<file path="config.mk">
export PLATFORM = asap7
export DESIGN_NAME = cnn_load_sequencer_flat
export DESIGN_NICKNAME = d
export VERILOG_FILES = /design/src/rtl/cnn_load_sequencer_if.sv /design/src/rtl/cnn_load_sequencer.sv /design/src/flat_wrapper.sv
export SDC_FILE = /design/constraint.sdc
export NUM_CORES = 1
export LEC_CHECK = 0
export ABC_AREA = 1
export ABC_CLOCK_PERIOD_IN_PS = 280
export BUFFER_PORTS_ARGS = -buffer_cell BUFx2_ASAP7_75t_R
export CORE_MARGIN = 0.5
export CORE_UTILIZATION = 30
export CORNER = BC
export DETAILED_ROUTE_END_ITERATION = 12
export PLACE_DENSITY_LB_ADDON = 0.25
export SLEW_MARGIN = 20
export SYNTH_ARGS = -nofsm -noshare
export SYNTH_HDL_FRONTEND = slang
export SYNTH_SLANG_ARGS = --single-unit
</file>
<file path="constraint.sdc">
# times in ps, capacitances in fF
create_clock -name clk -period 280 [get_ports clk]
set_input_delay 14 -clock clk [delete_from_list [all_inputs] [get_ports clk]]
set_output_delay 14 -clock clk [all_outputs]
set_load 1 [all_outputs]
</file>
<file path="src/rtl/cnn_load_sequencer_if.sv">
// Signal bundle between the load sequencer and its neighbours: decompressor,
// CNN data source, data memory, CNN core and CPU.
interface cnn_load_sequencer_if #(
  parameter int DATA_W = 16,
  parameter int ADDR_W = 12
);
  logic              start;
  logic              stop;
  logic              send;
  logic              dec_done;
  logic              dec_busy;
  logic [4:0]        row_count;
  logic              data_valid;
  logic              data_last;
  logic [DATA_W-1:0] data_in;
  logic              data_ready;
  logic              mem_we;
  logic [ADDR_W-1:0] mem_addr;
  logic [DATA_W-1:0] mem_wdata;
  logic              cnn_start;
  logic              cnn_done;
  logic              load_process;
  logic              cnn_image;
  logic              interrupt;
  logic              int_ack;

  modport master (
    input  start, stop, dec_done, dec_busy, data_valid, data_last, data_in,
           cnn_done, int_ack,
    output send, row_count, data_ready, mem_we, mem_addr, mem_wdata,
           cnn_start, load_process, cnn_image, interrupt
  );

  modport slave (
    output start, stop, dec_done, dec_busy, data_valid, data_last, data_in,
           cnn_done, int_ack,
    input  send, row_count, data_ready, mem_we, mem_addr, mem_wdata,
           cnn_start, load_process, cnn_image, interrupt
  );
endinterface

</file>
<file path="src/rtl/cnn_load_sequencer.sv">
// Frame controller for the CNN chip: loads image rows through the decompressor,
// streams data words into memory, launches the CNN and interrupts the CPU.
//  state    | meaning
//  IDLE     | waiting for start
//  IMG_REQ  | ready to request next compressed row (blocked by stop/dec_busy)
//  IMG_WAIT | row requested, waiting for dec_done
//  DATA     | accepting CNN data words into memory
//  RUN      | CNN computing, waiting for cnn_done
//  IRQ      | interrupt raised, waiting for int_ack
module cnn_load_sequencer #(
  parameter int NUM_ROWS  = 29,
  parameter int DATA_W    = 16,
  parameter int ADDR_W    = 12,
  parameter int MAX_WORDS = 4096
) (
  input logic                   clk,
  input logic                   rst,
  cnn_load_sequencer_if.master  bus
);

  typedef enum logic [2:0] {
    IDLE,
    IMG_REQ,
    IMG_WAIT,
    DATA,
    RUN,
    IRQ
  } state_t;

  localparam logic [4:0]      ROWS_END = 5'(NUM_ROWS);
  localparam logic [ADDR_W:0] WORD_END = (ADDR_W+1)'(MAX_WORDS - 1);
  localparam logic [ADDR_W:0] WORD_INC = (ADDR_W+1)'(1);

  state_t            state;
  // One bit wider than the address so the count after the final word cannot wrap.
  logic [ADDR_W:0]   word_count;
  logic              accept;
  logic [DATA_W-1:0] wdata_next;

  assign bus.data_ready = (state == DATA) && !bus.stop;
  assign accept         = bus.data_valid && bus.data_ready;
  assign wdata_next     = bus.data_in;

  always_ff @(posedge clk or negedge rst) begin
    if (!rst) begin
      state            <= IDLE;
      word_count       <= '0;
      bus.send         <= 1'b0;
      bus.row_count    <= '0;
      bus.mem_we       <= 1'b0;
      bus.mem_addr     <= '0;
      bus.mem_wdata    <= '0;
      bus.cnn_start    <= 1'b0;
      bus.load_process <= 1'b0;
      bus.cnn_image    <= 1'b0;
      bus.interrupt    <= 1'b0;
    end else begin
      bus.send      <= 1'b0;
      bus.cnn_start <= 1'b0;
      bus.mem_we    <= 1'b0;
      unique case (state)
        IDLE: begin
          if (bus.start) begin
            state            <= IMG_REQ;
            bus.load_process <= 1'b1;
            bus.row_count    <= '0;
            word_count       <= '0;
          end
        end
        IMG_REQ: begin
          if (!bus.stop && !bus.dec_busy) begin
            bus.send <= 1'b1;
            state    <= IMG_WAIT;
          end
        end
        IMG_WAIT: begin
          if (bus.dec_done) begin
            if (bus.row_count != ROWS_END) begin
              bus.row_count <= bus.row_count + 5'd1;
            end
            if (bus.row_count + 5'd1 >= ROWS_END) begin
              state         <= DATA;
              bus.cnn_image <= 1'b1;
            end else begin
              state <= IMG_REQ;
            end
          end
        end
        DATA: begin
          if (accept) begin
            bus.mem_we    <= 1'b1;
            bus.mem_addr  <= word_count[ADDR_W-1:0];
            bus.mem_wdata <= wdata_next;
            word_count    <= word_count + WORD_INC;
            if (bus.data_last || word_count >= WORD_END) begin
              state            <= RUN;
              bus.load_process <= 1'b0;
              bus.cnn_image    <= 1'b0;
              bus.cnn_start    <= 1'b1;
            end
          end
        end
        RUN: begin
          if (bus.cnn_done) begin
            state         <= IRQ;
            bus.interrupt <= 1'b1;
          end
        end
        IRQ: begin
          if (bus.int_ack) begin
            state         <= IDLE;
            bus.interrupt <= 1'b0;
          end
        end
        default: state <= IDLE;
      endcase
    end
  end

endmodule
</file>
<file path="src/flat_wrapper.sv">
// flat-port wrapper written by rule: the top's interface ports become plain ports
module cnn_load_sequencer_flat 
#(
  parameter int NUM_ROWS  = 29,
  parameter int DATA_W    = 16,
  parameter int ADDR_W    = 12,
  parameter int MAX_WORDS = 4096
)
  (clk, rst, bus_start, bus_stop, bus_dec_done, bus_dec_busy, bus_data_valid, bus_data_last, bus_data_in, bus_cnn_done, bus_int_ack, bus_send, bus_row_count, bus_data_ready, bus_mem_we, bus_mem_addr, bus_mem_wdata, bus_cnn_start, bus_load_process, bus_cnn_image, bus_interrupt);
  cnn_load_sequencer_if #(.DATA_W(DATA_W), .ADDR_W(ADDR_W)) bus_i ();
  input logic clk;
  input logic rst;
  input wire logic [$bits(bus_i.start)-1:0] bus_start;
  input wire logic [$bits(bus_i.stop)-1:0] bus_stop;
  input wire logic [$bits(bus_i.dec_done)-1:0] bus_dec_done;
  input wire logic [$bits(bus_i.dec_busy)-1:0] bus_dec_busy;
  input wire logic [$bits(bus_i.data_valid)-1:0] bus_data_valid;
  input wire logic [$bits(bus_i.data_last)-1:0] bus_data_last;
  input wire logic [$bits(bus_i.data_in)-1:0] bus_data_in;
  input wire logic [$bits(bus_i.cnn_done)-1:0] bus_cnn_done;
  input wire logic [$bits(bus_i.int_ack)-1:0] bus_int_ack;
  output wire logic [$bits(bus_i.send)-1:0] bus_send;
  output wire logic [$bits(bus_i.row_count)-1:0] bus_row_count;
  output wire logic [$bits(bus_i.data_ready)-1:0] bus_data_ready;
  output wire logic [$bits(bus_i.mem_we)-1:0] bus_mem_we;
  output wire logic [$bits(bus_i.mem_addr)-1:0] bus_mem_addr;
  output wire logic [$bits(bus_i.mem_wdata)-1:0] bus_mem_wdata;
  output wire logic [$bits(bus_i.cnn_start)-1:0] bus_cnn_start;
  output wire logic [$bits(bus_i.load_process)-1:0] bus_load_process;
  output wire logic [$bits(bus_i.cnn_image)-1:0] bus_cnn_image;
  output wire logic [$bits(bus_i.interrupt)-1:0] bus_interrupt;
  assign bus_i.start = bus_start;
  assign bus_i.stop = bus_stop;
  assign bus_i.dec_done = bus_dec_done;
  assign bus_i.dec_busy = bus_dec_busy;
  assign bus_i.data_valid = bus_data_valid;
  assign bus_i.data_last = bus_data_last;
  assign bus_i.data_in = bus_data_in;
  assign bus_i.cnn_done = bus_cnn_done;
  assign bus_i.int_ack = bus_int_ack;
  assign bus_send = bus_i.send;
  assign bus_row_count = bus_i.row_count;
  assign bus_data_ready = bus_i.data_ready;
  assign bus_mem_we = bus_i.mem_we;
  assign bus_mem_addr = bus_i.mem_addr;
  assign bus_mem_wdata = bus_i.mem_wdata;
  assign bus_cnn_start = bus_i.cnn_start;
  assign bus_load_process = bus_i.load_process;
  assign bus_cnn_image = bus_i.cnn_image;
  assign bus_interrupt = bus_i.interrupt;
  cnn_load_sequencer #(.NUM_ROWS(NUM_ROWS), .DATA_W(DATA_W), .ADDR_W(ADDR_W), .MAX_WORDS(MAX_WORDS)) u_core (.clk(clk), .rst(rst), .bus(bus_i));
endmodule
</file>
<file path="asap7_excerpts/config.mk">
# From asap7/config.mk (excerpt)
# The design's config.mk overrides what is set with ?=.
export DONT_USE_CELLS          = *x1p*_ASAP7* *xp*_ASAP7*
export DONT_USE_CELLS          += SDF* ICG*
export IO_PLACER_H             ?= M4
export IO_PLACER_V             ?= M5
export PLACE_DENSITY ?= 0.60
export MIN_ROUTING_LAYER       ?= M2
export MIN_CLK_ROUTING_LAYER   ?= M4
export MAX_ROUTING_LAYER       ?= M7
</file>
<file path="asap7_excerpts/tech.lef">
# From asap7/lef/asap7_tech_1x_201209.lef (excerpt)
LAYER M1
  TYPE ROUTING ;
  DIRECTION VERTICAL ;
  PITCH 0.036 ;
  WIDTH 0.018 ;
END M1
LAYER M2
  TYPE ROUTING ;
  DIRECTION HORIZONTAL ;
  WIDTH 0.018 ;
  PITCH 0.045 0.036 ;
END M2
LAYER M3
  TYPE ROUTING ;
  DIRECTION VERTICAL ;
  PITCH 0.036 ;
  WIDTH 0.018 ;
END M3
LAYER M4
  TYPE ROUTING ;
  DIRECTION HORIZONTAL ;
  PITCH 0.048 ;
  WIDTH 0.024 ;
END M4
LAYER M5
  TYPE ROUTING ;
  DIRECTION VERTICAL ;
  PITCH 0.048 ;
  WIDTH 0.024 ;
END M5
LAYER M6
  TYPE ROUTING ;
  DIRECTION HORIZONTAL ;
  PITCH 0.064 ;
  WIDTH 0.032 ;
END M6
LAYER M7
  TYPE ROUTING ;
  DIRECTION VERTICAL ;
  PITCH 0.064 ;
  WIDTH 0.032 ;
  TYPE ROUTING ;
  DIRECTION VERTICAL ;
END M7
# From asap7/lef/asap7sc7p5t_28_R_1x_220121a.lef (excerpt)
SITE asap7sc7p5t
  CLASS CORE ;
  SIZE 0.054 BY 0.270 ;
END asap7sc7p5t
</file>
<file path="asap7_excerpts/setRC.tcl">
# From asap7/setRC.tcl (excerpt)
# Resistance in kohm and capacitance in fF, per um of wire. Final timing uses extracted values instead.
set_layer_rc -layer M2 -resistance 4.62311E-02 -capacitance 1.84542E-01
set_layer_rc -layer M3 -resistance 3.63251E-02 -capacitance 1.53955E-01
set_layer_rc -layer M4 -resistance 2.03083E-02 -capacitance 1.89434E-01
set_layer_rc -layer M5 -resistance 1.93005E-02 -capacitance 1.71593E-01
set_layer_rc -layer M6 -resistance 1.18619E-02 -capacitance 1.76146E-01
set_layer_rc -layer M7 -resistance 1.25311E-02 -capacitance 1.47030E-01
set_wire_rc -signal -resistance 3.23151E-02 -capacitance 1.73323E-01
set_wire_rc -clock -resistance 5.13971E-02 -capacitance 1.44549E-01
</file>
<file path="asap7_excerpts/cells.lib">
/* An excerpt, not the whole library; the values are those that the flow read. It holds, for a
   selection of cell families, the type with the most instances after synthesis of run 1. It also
   covers part of the worst setup path after synthesis of run 1. Some of that path's arcs have their
   delay table, in full. Of an arc's conditions, only those that set its delay on the path are kept.
   The other tables are samples, cut to their first index points. Units and nominal conditions, the
   same in each file, are given once. Everything else is left out. */
/* asap7/lib/NLDM/asap7sc7p5t_AO_RVT_FF_nldm_211120.lib.gz */
library (asap7sc7p5t_AO_RVT_FF_nldm_211120) {
  delay_model : table_lookup;
  capacitive_load_unit (1,ff);
  leakage_power_unit : "1pW";
  time_unit : "1ps";
  voltage_unit : "1V";
  input_threshold_pct_fall : 50;
  input_threshold_pct_rise : 50;
  nom_temperature : 0;
  nom_voltage : 0.77;
  output_threshold_pct_fall : 50;
  output_threshold_pct_rise : 50;
  slew_lower_threshold_pct_fall : 10;
  slew_lower_threshold_pct_rise : 10;
  slew_upper_threshold_pct_fall : 90;
  slew_upper_threshold_pct_rise : 90;
  operating_conditions (PVT_0P77V_0C) {
    process : 1;
    temperature : 0;
    voltage : 0.77;
  }
  cell (AO21x1_ASAP7_75t_R) {
    area : 0.08748;
    leakage_power () {
      value : 82.0151;
    }
    pin (Y) {
      direction : output;
      function : "(A1 * A2) + (B)";
    }
    pin (A1) {
      direction : input;
      capacitance : 0.620008;
      rise_capacitance : 0.620008;
      fall_capacitance : 0.611597;
    }
    pin (A2) {
      direction : input;
      capacitance : 0.634173;
      rise_capacitance : 0.634173;
      fall_capacitance : 0.634001;
    }
    pin (B) {
      direction : input;
      capacitance : 0.634463;
      rise_capacitance : 0.626818;
      fall_capacitance : 0.634463;
    }
  }
}
/* asap7/lib/NLDM/asap7sc7p5t_INVBUF_RVT_FF_nldm_220122.lib.gz */
library (asap7sc7p5t_INVBUF_RVT_FF_nldm_211120) {
  lu_table_template (delay_template_7x7_x1) {
    variable_1 : input_net_transition;
    variable_2 : total_output_net_capacitance;
  }
  cell (INVx1_ASAP7_75t_R) {
    area : 0.04374;
    leakage_power () {
      value : 32.6162;
    }
    pin (Y) {
      direction : output;
      function : "!A";
      timing () {
        related_pin : "A";
        timing_sense : negative_unate;
        timing_type : combinational;
        cell_fall (delay_template_7x7_x1) {
          index_1 ("5, 10, 20, 40, 80, 160, 320");
          index_2 ("0.72, 1.44, 2.88, 5.76, 11.52, 23.04, 46.08");
          values ( \
            "4.69356, 6.37879, 9.72935, 16.3992, 29.7051, 56.2699, 109.458", \
            "5.91043, 7.93671, 11.3697, 17.9746, 31.2557, 57.8164, 110.967", \
            "7.4414, 10.1602, 14.3589, 21.2492, 34.4354, 61.0358, 114.182", \
            "9.35102, 13.0167, 18.6943, 27.2499, 40.9069, 67.4718, 120.526", \
            "11.6061, 16.525, 24.021, 35.6269, 53.035, 80.1167, 133.667", \
            "14.0438, 20.6049, 30.6629, 45.8437, 69.4384, 104.651, 159.314", \
            "15.9662, 24.7547, 38.2493, 58.9832, 90.5531, 137.12, 207.424" \
          );
        }
      }
    }
    pin (A) {
      direction : input;
      capacitance : 0.683716;
      rise_capacitance : 0.683678;
      fall_capacitance : 0.683716;
    }
  }
}
/* asap7/lib/NLDM/asap7sc7p5t_OA_RVT_FF_nldm_211120.lib.gz */
library (asap7sc7p5t_OA_RVT_FF_nldm_211120) {
  lu_table_template (delay_template_7x7_x1) {
    variable_1 : input_net_transition;
    variable_2 : total_output_net_capacitance;
  }
  cell (OA21x2_ASAP7_75t_R) {
    area : 0.10206;
    pin (Y) {
      direction : output;
      function : "(A1 * B) + (A2 * B)";
      timing () {
        related_pin : "B";
        timing_sense : positive_unate;
        timing_type : combinational;
        when : "(A1 * !A2)";
        cell_rise (delay_template_7x7_x1) {
          index_1 ("5, 10, 20, 40, 80, 160, 320");
          index_2 ("1.44, 2.88, 5.76, 11.52, 23.04, 46.08, 92.16");
          values ( \
            "16.2206, 18.7715, 23.1502, 31.1067, 46.4611, 76.8978, 137.659", \
            "17.1387, 19.688, 24.067, 32.0298, 47.3849, 77.8255, 138.587", \
            "18.9316, 21.4773, 25.8598, 33.8223, 49.1643, 79.6105, 140.368", \
            "21.713, 24.3251, 28.7729, 36.8195, 52.1936, 82.6403, 143.418", \
            "25.7161, 28.3808, 32.8934, 40.9589, 56.4464, 86.9932, 147.727", \
            "31.0501, 33.8855, 38.5195, 46.6284, 62.1785, 92.6434, 153.608", \
            "37.5161, 40.666, 45.6937, 54.1401, 69.7116, 100.244, 161.192" \
          );
        }
      }
    }
    pin (A1) {
      direction : input;
      capacitance : 0.618357;
      rise_capacitance : 0.61012;
      fall_capacitance : 0.618357;
    }
    pin (A2) {
      direction : input;
      capacitance : 0.64849;
      rise_capacitance : 0.64849;
      fall_capacitance : 0.648421;
    }
    pin (B) {
      direction : input;
      capacitance : 0.636321;
      rise_capacitance : 0.636321;
      fall_capacitance : 0.629252;
    }
  }
}
/* asap7/lib/NLDM/asap7sc7p5t_SIMPLE_RVT_FF_nldm_211120.lib.gz */
library (asap7sc7p5t_SIMPLE_RVT_FF_nldm_250407) {
  lu_table_template (delay_template_7x7) {
    variable_1 : input_net_transition;
    variable_2 : total_output_net_capacitance;
  }
  cell (NAND2x1_ASAP7_75t_R) {
    area : 0.08748;
    cell_leakage_power : 73.0228;
    leakage_power () {
      value : 73.0228;
    }
    pin (Y) {
      direction : output;
      function : "(!A) + (!B)";
    }
    pin (A) {
      direction : input;
      capacitance : 1.07898;
      rise_capacitance : 1.07898;
      fall_capacitance : 1.04531;
    }
    pin (B) {
      direction : input;
      capacitance : 1.08055;
      rise_capacitance : 1.07894;
      fall_capacitance : 1.08055;
    }
  }
  cell (NOR2x1_ASAP7_75t_R) {
    area : 0.08748;
    cell_leakage_power : 45.8729;
    leakage_power () {
      value : 45.8729;
    }
    pin (Y) {
      direction : output;
      function : "(!A * !B)";
    }
    pin (A) {
      direction : input;
      capacitance : 1.08944;
      rise_capacitance : 1.05275;
      fall_capacitance : 1.08944;
    }
    pin (B) {
      direction : input;
      capacitance : 1.10419;
      rise_capacitance : 1.10419;
      fall_capacitance : 1.10223;
    }
  }
  cell (OR3x1_ASAP7_75t_R) {
    area : 0.08748;
    pin (Y) {
      direction : output;
      function : "(A) + (B) + (C)";
      timing () {
        related_pin : "A";
        timing_sense : positive_unate;
        timing_type : combinational;
        cell_fall (delay_template_7x7) {
          index_1 ("5, 10, 20, 40, 80, 160, 320");
          index_2 ("0.72, 1.44, 2.88, 5.76, 11.52, 23.04, 46.08");
          values ( \
            "17.9991, 20.5635, 24.8166, 32.2026, 45.8747, 72.5993, 125.823", \
            "19.2306, 21.7854, 26.045, 33.4353, 47.1098, 73.841, 127.065", \
            "22.079, 24.6317, 28.8915, 36.2849, 49.9621, 76.7037, 129.928", \
            "26.5332, 29.1725, 33.542, 41.0852, 54.8386, 81.5859, 134.822", \
            "33.1559, 35.8486, 40.2492, 47.8224, 61.7935, 88.764, 142.04", \
            "43.2044, 46.103, 50.6897, 58.3465, 72.2511, 99.2284, 152.798", \
            "59.3552, 62.4705, 67.4788, 75.4555, 89.3861, 116.242, 169.615" \
          );
        }
      }
    }
    pin (A) {
      direction : input;
      capacitance : 0.653695;
      rise_capacitance : 0.653695;
      fall_capacitance : 0.652467;
    }
    pin (B) {
      direction : input;
      capacitance : 0.613187;
      rise_capacitance : 0.60146;
      fall_capacitance : 0.613187;
    }
    pin (C) {
      direction : input;
      capacitance : 0.646268;
      rise_capacitance : 0.633163;
      fall_capacitance : 0.646268;
    }
  }
}
/* asap7/lib/NLDM/asap7sc7p5t_SEQ_RVT_FF_nldm_220123.lib */
library (asap7sc7p5t_SEQ_RVT_FF_nldm_220123) {
  power_lut_template (passive_power_template_7x1) {
    variable_1 : input_transition_time;
  }
  cell (DFFASRHQNx1_ASAP7_75t_R) {
    area : 0.37908;
    leakage_power () {
      value : 190.671;
    }
    pin (QN) {
      direction : output;
      function : "IQN";
    }
    pin (CLK) {
      direction : input;
      capacitance : 0.503152;
      rise_capacitance : 0.503152;
      fall_capacitance : 0.502958;
      internal_power () {
        when : "(!D * !RESETN * !SETN * !QN)";
        rise_power (passive_power_template_7x1) {
          index_1 ("5, 10");
          values ( \
            "0.3345, 0.32966" \
          );
        }
      }
    }
    pin (D) {
      direction : input;
      capacitance : 0.623429;
      rise_capacitance : 0.623429;
      fall_capacitance : 0.620511;
    }
    pin (RESETN) {
      direction : input;
      capacitance : 0.802909;
      rise_capacitance : 0.802909;
      fall_capacitance : 0.800303;
    }
    pin (SETN) {
      direction : input;
      capacitance : 1.16446;
      rise_capacitance : 1.16211;
      fall_capacitance : 1.16446;
    }
    ff (IQN,IQNN) {
      clear : "!SETN";
      clocked_on : "CLK";
      next_state : "!D";
      preset : "!RESETN";
    }
  }
}
</file>
-- Yosys cells after proc, flatten, opt, wreduce, memory -nomap -nowiden
Index checks and enable logic that the tools add are counted.
- bits in registers: 55
- output and inout port bits: 40
- word-level logic and storage cells: 81
- $add $sub $neg: 2
- order comparisons: 2
- eq/ne operators: 15
- multiplexer cells: 33
- reductions and logical operators: 18
- operators by type and width (operator ; count):
    13-bit 2-to-1 mux ; 2
    13-bit one-hot mux with 2 select lines ; 1
    3-bit 2-to-1 mux ; 7
    3-bit one-hot mux with 6 select lines ; 1
    5-bit 2-to-1 mux ; 3
    1-bit 2-to-1 mux ; 14
    13-bit by 1-bit adder with 13-bit output (second input constant) ; 1
    13-bit by 12-bit >= comparator with 1-bit output (second input constant) ; 1
    2-bit != test (second input constant) ; 5
    5-bit one-hot mux with 2 select lines ; 1
    2-bit by 1-bit != test with 1-bit output (second input constant) ; 4
    4-bit AND reduction ; 2
    2-bit nonzero test ; 4
    7-bit AND reduction ; 1
    3-bit by 2-bit equality test with 1-bit output (second input constant) ; 2
    3-bit equality test (second input constant) ; 2
    1-bit one-hot mux with 2 select lines ; 3
    3-bit AND reduction ; 2
    5-bit by 1-bit adder with 5-bit output (second input constant) ; 1
    5-bit >= comparator (second input constant) ; 1
    5-bit != test (second input constant) ; 1
    5-bit AND reduction ; 1
    3-bit by 1-bit equality test with 1-bit output (second input constant) ; 1
    1-bit logical AND ; 3
    other kinds (5) ; 6

-- Depth between registers and ports, before layout
Gate-level depths: netlist of run 1.
- depth in word-level cells: 5
- gate-level depth with buffers: 9

-- Worst setup path before layout of run 1
Ideal clock, no wire load.
- kind: reg2reg
- start point: register u_core.state[2]
- end point: register u_core.word_count[0]
- arrival time: 188.9 ps
- slack: 76.4 ps
- cell stages (with the launch flop): 10
- period minus slack after synthesis: 203.6 ps
- cells stage by stage: DFFASRHQNx1 > INVx1 > OR3x1 > BUFx6f > NOR2x2 > NAND2x2 > BUFx6f > BUFx6f > NAND2x1 > OA21x2
- cells in the longest elaborated chain, start to end: 5
- elaborated cells on any way between the ends: 9
- those cells by class: eq/ne (3); mux (1); reduce/logical (5)
- RTL lines (item ; line ; text):
    start: declaration ; cnn_load_sequencer.sv:34 ; state_t state;
    start signal: assignment ; cnn_load_sequencer.sv:46 ; state <= IDLE;
    start signal: assignment ; cnn_load_sequencer.sv:64 ; state <= IMG_REQ;
    start signal: assignment ; cnn_load_sequencer.sv:73 ; state <= IMG_WAIT;
    3-bit by 2-bit equality test with 1-bit output ; cnn_load_sequencer.sv:40, cnn_load_sequencer.sv:61 ;
    1-bit logical AND ; cnn_load_sequencer.sv:40 ; assign bus.data_ready = (state == DATA) && !bus.stop;
    1-bit logical AND ; cnn_load_sequencer.sv:41 ; assign accept = bus.data_valid && bus.data_ready;
    2-bit by 1-bit != test with 1-bit output (no source line) ; -- ;
    3-bit AND reduction (no source line) ; -- ;
    end signal: assignment ; cnn_load_sequencer.sv:94 ; word_count <= word_count + WORD_INC;
    end: declaration ; cnn_load_sequencer.sv:36 ; logic [ADDR_W:0] word_count;
Parallel ways exist; a longest one is shown, timed or not.
A chain may end at the register's enable or synchronous reset.

-- Worst setup path in the final report of run 1
- start point: register u_core.state[2]
- end point: register u_core.bus.cnn_image (netlist name)
- cells in the longest elaborated chain, start to end: 5
- elaborated cells on any way between the ends: 11
- those cells by class: eq/ne (6); mux (1); reduce/logical (4)
- RTL lines (item ; line):
    3-bit by 2-bit equality test with 1-bit output ; cnn_load_sequencer.sv:40, cnn_load_sequencer.sv:61
    1-bit logical AND ; cnn_load_sequencer.sv:40
    1-bit logical AND ; cnn_load_sequencer.sv:41
    2-bit by 1-bit != test with 1-bit output (no source line) ; --
    5-bit AND reduction (no source line) ; --
Parallel ways exist; a longest one is shown, timed or not.

-- The excerpt's cells in the synthesized netlist of run 1
- cells by type (cell type ; count ; area (um^2)):
    INVx1 ; 60 ; 2.624
    DFFASRHQNx1 ; 55 ; 20.849
    AO21x1 ; 40 ; 3.499
    NOR2x1 ; 39 ; 3.412
    NAND2x1 ; 27 ; 2.362
    OA21x2 ; 6 ; 0.612
    OR3x1 ; 1 ; 0.087
    types not in the excerpt (23) ; 103 ; 11.679
    all cells ; 331 ; 45.125

-- Worst setup path after synthesis of run 1, arc by arc
Ideal clock, no wire load.
- kind: reg2reg
- clock arrival at the launching flip-flop: 0.0 ps
- arc by arc (cell type ; pins ; transitions ; slew at the input (ps) ; load (fF) ; cell delay (ps)):
    DFFASRHQNx1 ; CLK->QN ; rise->rise ; 0.0 ; 4.72 ; 51.0
    INVx1 ; A->Y ; rise->fall ; 37.9 ; 1.26 ; 11.8
    OR3x1 ; A->Y ; fall->fall ; 14.7 ; 1.33 ; 22.7
    BUFx6f ; A->Y ; fall->fall ; 12.2 ; 11.26 ; 18.3
    NOR2x2 ; B->Y ; fall->rise ; 13.0 ; 7.48 ; 16.6
    NAND2x2 ; B->Y ; rise->fall ; 26.0 ; 2.01 ; 9.2
    BUFx6f ; A->Y ; fall->fall ; 11.9 ; 12.12 ; 18.6
    BUFx6f ; A->Y ; fall->fall ; 13.7 ; 6.79 ; 16.6
    NAND2x1 ; B->Y ; fall->rise ; 9.3 ; 0.64 ; 7.3
    OA21x2 ; B->Y ; rise->rise ; 15.9 ; 0.62 ; 16.7
- arrival time: 188.9 ps
- data required time: 265.3 ps
- slack: 76.4 ps

==> results of run 1 <==
cell type report:
cell class                      count  area, µm²  area share (%)
Clock buffer                        5      0.510           0.902
Clock inverter                      2      0.160           0.283
Inverter                           64       2.87            5.07
Multi-Input combinational cell    196       19.6            34.7
Sequential cell                    55       20.8            36.8
Tap cell                           90       2.62            4.64
Tie cell                           55       2.41            4.25
Timing Repair Buffer              102       7.54            13.3
worst max-delay path by stage:
stage	start	end	depth (start not counted)
global route	u_core.state[2]$_DFFE_PN0P_	u_core.bus.cnn_image$_DFFE_PN0P_	8
finish	u_core.state[2]$_DFFE_PN0P_	u_core.bus.cnn_image$_DFFE_PN0P_	8
CTS	u_core.state[2]$_DFFE_PN0P_	u_core.bus.cnn_image$_DFFE_PN0P_	8
global placement	u_core.state[0]$_DFFE_PN0P_	u_core.bus.cnn_image$_DFFE_PN0P_	7
floorplan	u_core.state[2]$_DFFE_PN0P_	u_core.word_count[0]$_DFFE_PN0P_	9
detailed placement	u_core.state[2]$_DFFE_PN0P_	u_core.bus.cnn_image$_DFFE_PN0P_	8
worst max-delay path: cells and delay by family, from the launching register on:
| family | cells | cell delay (ps) |
|---|---|---|
| buffers and inverters | 2 | 44 |
| DFF | 1 | 58 |
| and+or+nand+nor | 4 | 101 |
| AOI/OAI and AO/OA | 2 | 18 |
sequential cells by signal (all words and copies together), names as in the netlist:
register	cells
u_core.bus.mem_we	1
u_core.state	3
u_core.bus.send	1
u_core.bus.row_count	5
u_core.word_count	13
u_core.bus.cnn_start	1
u_core.bus.mem_wdata	16
u_core.bus.mem_addr	12
u_core.bus.load_process	1
u_core.bus.cnn_image	1
u_core.bus.interrupt	1
routing by layer:
metal  up-vias  GRT usage, %
M7           -             0
M4          41          1.80
M1        1266             -
M6           0             0
M3         127          12.3
M2        1717          14.3
M5           0          2.64
report_power, final:
part | total, mW | internal (mW) | switching (mW)
logic | 0.609 | 0.252 | 0.357
registers | 0.434 | 0.377 | 0.0570
clock network | 0.145 | 0.0477 | 0.0970
total | 1.19 | 0.677 | 0.511
per-stage QoR:
| stage | hold slack [ps] | util [%] | setup WS, ps | instances | total power [mW] |
|---|---|---|---|---|---|
| after floorplan | -2.90 | - | 76.4 | 385 | 0.920 |
| after global placement | 31.1 | 36.0 | 45.7 | 528 | 1.04 |
| after detailed placement | 31.3 | 36.0 | 43.7 | 528 | 1.04 |
| after CTS | 0.0652 | 38.2 | 41.7 | 569 | 1.20 |
| after global routing | 0.549 | 38.2 | 33.9 | 569 | 1.24 |
| final | 1.97 | 38.2 | 43.4 | 569 | 1.19 |
kinds of logic (layout without fill, tap and decap cells):
kind of cell           count (synthesis)  in the layout
AND/OR/NAND/NOR                      110            110
flip-flops                            55             55
buffers and inverters                 79            173
other                                  1             55
AO/OA/AOI/OAI                         78             78
XOR/XNOR                               8              8
synth_stat cells:
master       count  area [µm²]
AOI21x1          7       0.816
AND2x2           6       0.525
BUFx3            2       0.175
OR3x1            1      0.0875
INVx3            1      0.0729
NOR2x1          39        3.41
AO21x1          40        3.50
OR4x1            3       0.306
XNOR2x2          2       0.321
BUFx4f           1       0.117
AND3x2           1       0.102
XOR2x2           6       0.962
DFFASRHQNx1     55        20.8
AND3x1          19        1.66
BUFx2            6       0.437
INVx2            3       0.175
NOR2x2           4       0.583
OR2x2            1      0.0875
OA21x2           6       0.612
AND4x1           1       0.102
NAND2x2          2       0.292
NAND2x1         27        2.36
NOR3x1           1       0.160
NAND3x1          5       0.802
OAI21x1         24        2.80
INVx1           60        2.62
OAI22x1          1       0.146
TIEHIx1          1      0.0437
BUFx12f          1       0.262
BUFx6f           5       0.729
timing repair:
action	4_1_cts	5_1_grt
hold buffers	34	0
endpoints found under the hold margin	18	0
setup buffers	0	0
==> impl_metrics.csv, run 1 <==
group,metric,value,unit
run_status,outcome,"finished, final reports clean",
cells_and_area,syn2layout_area_growth,25.4,%
cells_and_area,fillers,756,
detailed_routing,drt_first_pass_iters,3,
sta,min_period_over_period,84.5,%
sta,period_minus_slack,237,ps
detailed_routing,first_iter_violations,48,
power,leakagePower,25.3,nW
floorplanning,fp.dieArea,176,µm²
sta,skew,3.16,ps
sta,rsz0062_at_grt,"false",
setup_path,cp_slowest_cell,"DFFASRHQNx1",
setup_path,crit_fanout,21,
power,ir_worst_vdd,0.00431,V
hold_path,hold_start,"bus_data_in[14]",
cells_and_area,nets,505,
hold_path,min_to,"u_core.bus.mem_wdata[14]$_DFFE_PN0P_",
hold_path,hp-class,"primary input to flop",
cells_and_area,diodes,0,
power,p_per_area,21000,nW/µm²
floorplanning,die_w,13.3,µm
synthesis,synth_comb_area_leader,"simple AND/OR/NAND/NOR gates",
global_routing,grt_first_pass_wirelength,1420,µm
floorplanning,core-area,148,µm²
hold_path,holdPathStages,4,
setup_path,crit_chain,"INVx1, OR3x1, NOR2x2, NAND2x2, BUFx3, OAI21x1, NAND2x1, AOI21x1",
setup_path,crit_type,"flop to flop",
place,dp_hpwl,620,µm
setup_path,crit_arrival,270,ps
synthesis,synth_adder_area_share,0,%
clocking,cts_resized,0,
synthesis,avgSynthCellArea,0.136,µm²
global_routing,grt_max_degree,56,
setup_path,cpPeakStageDelay,58,ps
clocking,worstSkewPairLatency,45,ps
setup_path,reg2reg_depth,8,
synthesis,ys_types,30,
clocking,cts-buffers-inserted,5,
global_routing,grt_pass1_vias,3136,
detailed_routing,wl_m4,51,µm
global_routing,gr-total-overflow,0,
global_routing,grt_usage,6.34,%
setup_path,worstReg2RegEnd,"u_core.bus.cnn_image$_DFFE_PN0P_",
floorplanning,dieHeight,13.3,µm
detailed_routing,top_layer,"M5",
place,place_congestion,0.530,
setup_path,cp.required,314,ps
cells_and_area,drive_gt1_share,29.4,%
sta,hold_violations,0,
clocking,cts_tree,"done",
sta,setup_violations,0,
cells_and_area,mostFrequentLayoutCell,"BUFx2",
setup_path,cp-end-kind,"flop",
detailed_routing,wl,849,µm
setup_path,rrSetupSlack,43,ps
setup_path,cp-start-kind,"flop",
detailed_routing,drtAntennaViolNets,0,
synthesis,synth_xor_area_share,2.84,%
detailed_routing,wl_per_cell,1.49,µm
detailed_routing,vias,3151,
floorplanning,start_util,30.4,%
place,io_buffers,65,
detailed_routing,wl_m2,353,µm
setup_path,reg2reg_from,"u_core.state[2]$_DFFE_PN0P_",
detailed_routing,via_per_inst,5.54,
cells_and_area,finalInstanceArea,56.6,µm²
flow_run,drv_cap,0,
sta,drv_slew,0,
synthesis,ys_ff_latch,55,
synthesis,syn_inst,331,
sta,tightest_slew,189,ps
place,placed_area,53.5,µm²
synthesis,syn_area,45.1,µm²
clocking,h-tree-depth,2,
clocking,clk_path_buf_depth,2,
synthesis,yosysWarnings,1,
synthesis,synth_compound_area_share,17.4,%
cells_and_area,final_cell_mix,"99 x BUFx2, 60 x INVx1, 55 x DFFASRHQNx1, 55 x TIEHIx1, 40 x AO21x1",
sta,max-slew-margin-rel,41.0,%
clocking,cts_root_buf,"BUFx4",
clocking,clock_sinks,55,
sta,fin_setup_tns,0,ps
detailed_routing,wl_m3,412,µm
sta,max_freq,4.23,GHz
clocking,path_clk_slew,22,ps
synthesis,synth-simple-area-share,23.2,%
synthesis,ys_seq_area_share,46.2,%
floorplanning,pin_count,66,
floorplanning,rows,45,
detailed_routing,drc,0,
(Power assumes the default switching activity.)
==> run 2: changes to the inputs <==
- ABC_AREA: 1 -> 0
- ABC_CLOCK_PERIOD_IN_PS: 280 -> 240
- clock period: 280 -> 240 ps (I/O delays scaled with it)
==> run 2 against run 1 <==
Effect of this change:
- the flow now finishes with violations (hold timing)
- sequential power up 30%
- clock-buffer cell count up 2
- non-clock buffer count down 6
- critical path depth shrank 4
==> impl_metrics.csv, run 2 <==
group,metric,value,unit
sta,drv_slew,0,
cells_and_area,nets,460,
synthesis,synthArstFlopShare,100,%
synthesis,yosys.area.top_type,"DFFASRHQNx1",
setup_path,crit_fanout,28,
setup_path,cpPeakStageDelay,68,ps
clocking,cts_root_buf,"BUFx4",
clocking,cts-buffers-inserted,5,
cells_and_area,reg.largest.list,"u_core.bus.mem_wdata (16), u_core.word_count (13), u_core.bus.mem_addr (12)",
detailed_routing,wl_m2,318,µm
power,power.switching,0.500,mW
run_status,violations,"hold timing",
synthesis,ys_seq_area_share,50.1,%
power,sequentialPowerShare,39.1,%
cells_and_area,syn2layout_area_growth,28.7,%
power,p_per_area,26900,nW/µm²
floorplanning,rows,43,
power,combPwrFrac,46.5,%
clocking,worstSkewPairLatency,44,ps
sta,tightest_slew,205,ps
power,internal-power,0.939,mW
setup_path,crit_type,"flop to flop",
sta,hold_ws,-3.03,ps
setup_path,cp-start-kind,"flop",
power,leakagePower,25.7,nW
clocking,h-tree-depth,2,
detailed_routing,via_per_inst,5.62,
sta,period_minus_slack,214,ps
sta,hold_violations,10,
synthesis,synthTopCellsByCount,"56 x INVx1, 55 x DFFASRHQNx1, 29 x AND2x2",
detailed_routing,wl_m4,62,µm
synthesis,synth_area_leaders,"DFFASRHQNx1 50%, AND2x2 6.1%, INVx1 5.9%",
run_status,outcome,"complete, but fails checks",
synthesis,syn_area,41.6,µm²
sta,setup_violations,0,
floorplanning,start_util,30.6,%
sta,skew,2.66,ps
setup_path,cp_slowest_cell,"DFFASRHQNx1",
global_routing,grt_first_pass_wirelength,1270,µm
global_routing,grt_max_degree,56,
synthesis,ys_ff_latch,55,
power,p_total,1.44,mW
detailed_routing,vias,2928,
cells_and_area,finalInstanceArea,53.5,µm²
hold_path,hp-class,"primary input to asynchronous set/reset pin",
cells_and_area,final_cell_mix,"90 x BUFx2, 56 x INVx1, 55 x DFFASRHQNx1, 55 x TIEHIx1, 29 x AND2x2",
synthesis,avgSynthCellArea,0.144,µm²
setup_path,crit_chain,"OR5x1, INVx2, BUFx6f, OA21x2",
cells_and_area,mostFrequentLayoutCell,"BUFx2",
clocking,clk_path_buf_depth,2,
synthesis,ys_types,39,
synthesis,yosysWarnings,1,
clocking,clock_sinks,55,
detailed_routing,first_iter_violations,47,
place,io_buffers,65,
synthesis,yosysMostFrequentCell,"INVx1",
clocking,cts_tree,"done",
floorplanning,core-area,136,µm²
setup_path,cp.required,272,ps
setup_path,crit_arrival,246,ps
cells_and_area,diodes,0,
global_routing,gr-total-overflow,0,
synthesis,yosys.area.top_type_share,50.1,%
detailed_routing,wl_m3,362,µm
clocking,path_clk_slew,22,ps
detailed_routing,wl,766,µm
clocking,cts_resized,0,
detailed_routing,drtAntennaViolNets,0,
global_routing,grt_usage,5.99,%
detailed_routing,drt_first_pass_iters,4,
cells_and_area,regMostFlops,"u_core.bus.mem_wdata",
flow_run,drv_cap,0,
place,place_congestion,0.515,
setup_path,cp-end-kind,"flop",
floorplanning,fp.dieArea,163,µm²
sta,min_period_over_period,89.2,%
cells_and_area,drive_gt1_share,41.1,%
power,ir_worst_vdd,0.00567,V
sta,rsz0062_at_grt,"false",
sta,max-slew-margin-rel,35.8,%
floorplanning,pin_count,66,
floorplanning,die_w,12.8,µm
place,placed_area,50.7,µm²
synthesis,ys.flop_type,"DFFASRHQNx1",
cells_and_area,largest_reg_flops,16,
power,swShare,34.7,%
synthesis,syn_inst,289,
power,clkPwrFrac,14.4,%
detailed_routing,drc,0,
global_routing,grt_pass1_vias,2766,
sta,fin_setup_tns,0,ps
sta,max_freq,4.67,GHz
floorplanning,dieHeight,12.8,µm
detailed_routing,wl_per_cell,1.47,µm
place,dp_hpwl,548,µm
==> run 2: worst max-delay path, delay by kind of cell, from the launching register on <==
family	cells	cell delay (ps)
AO/OA/AOI/OAI	1	17
flip-flops	1	68
buffers and inverters	2	67
AND/OR/NAND/NOR	1	43
==> run 2: power by group through the flow <==
stage	registers [mW]	logic [mW]	clock network, mW
floorplan	0.551	0.513	0
global placement	0.573	0.660	0
detailed placement	0.574	0.663	0
CTS	0.563	0.674	0.213
global route	0.570	0.706	0.222
finish	0.563	0.669	0.207
==> run 2: metal layers <==
layer | up-vias | part of all wire (%) | global-route usage [%]
M7 | - | 0 | 0
M6 | 0 | 0 | 0
M5 | 0 | 3.0 | 1.59
M4 | 37 | 8.1 | 1.91
M3 | 161 | 47 | 11.9
M2 | 1576 | 42 | 13.9
M1 | 1154 | - | -
==> run 2: path summary, 6_finish.rpt <==
kind | depth (start not counted) | slack [ps] | to | start
worst max-delay path | 4 | 26 | u_core.bus.mem_addr[11]$_DFFE_PN0P_ | u_core.state[1]$_DFFE_PN0P_
worst min-delay path | 1 | -3 | u_core.word_count[9]$_DFFE_PN0P_ | rst
worst max register to register | 4 | 26 | u_core.bus.mem_addr[11]$_DFFE_PN0P_ | u_core.state[1]$_DFFE_PN0P_
worst min register to register | 1 | 47 | u_core.word_count[0]$_DFFE_PN0P_ | u_core.word_count[0]$_DFFE_PN0P_
max in group asynchronous | 1 | 197 | u_core.bus.mem_wdata[1]$_DFFE_PN0P_ | rst
min in group clk | 4 | 1 | u_core.bus.mem_wdata[11]$_DFFE_PN0P_ | bus_data_in[11]
==> run 2: per-stage QoR <==
stage	utilization [%]	setup slack [ps]	cells	hold WS (ps)
CTS	39.2	28.7	518	0.450
global placement	37.3	33.3	488	28.5
finish	39.3	25.8	521	-3.03
global route	39.3	17.1	521	0.0990
detailed placement	37.3	32.1	488	28.4
floorplan	-	50.2	343	-4.90
==> run 2: what timing repair did <==
action | in CTS | in global routing
setup buffers | 0 | 0
hold endpoints to repair | 18 | 3
hold buffers | 22 | 3
==> run 2: kinds of logic (layout without fill, tap and decap cells) <==
group	count (synthesis)	in the layout	share of synthesized area, %
xor+xnor	7	7	2.73
simple gates	95	95	22.1
buf+inv	69	161	8.62
compound gates	62	62	16.3
other cells	1	55	0.105
flops	55	55	50.1
==> run 2: layout make-up <==
cell class | instances | area [µm²]
fillers | 701 | 82.5
flip-flops and latches | 55 | 20.8
multi-input cells | 164 | 17.1
repair buffers | 96 | 7.14
inverters | 57 | 2.51
well taps | 86 | 2.51
tie cells | 55 | 2.41
clock buffers | 7 | 0.919
clock inverters | 1 | 0.0729
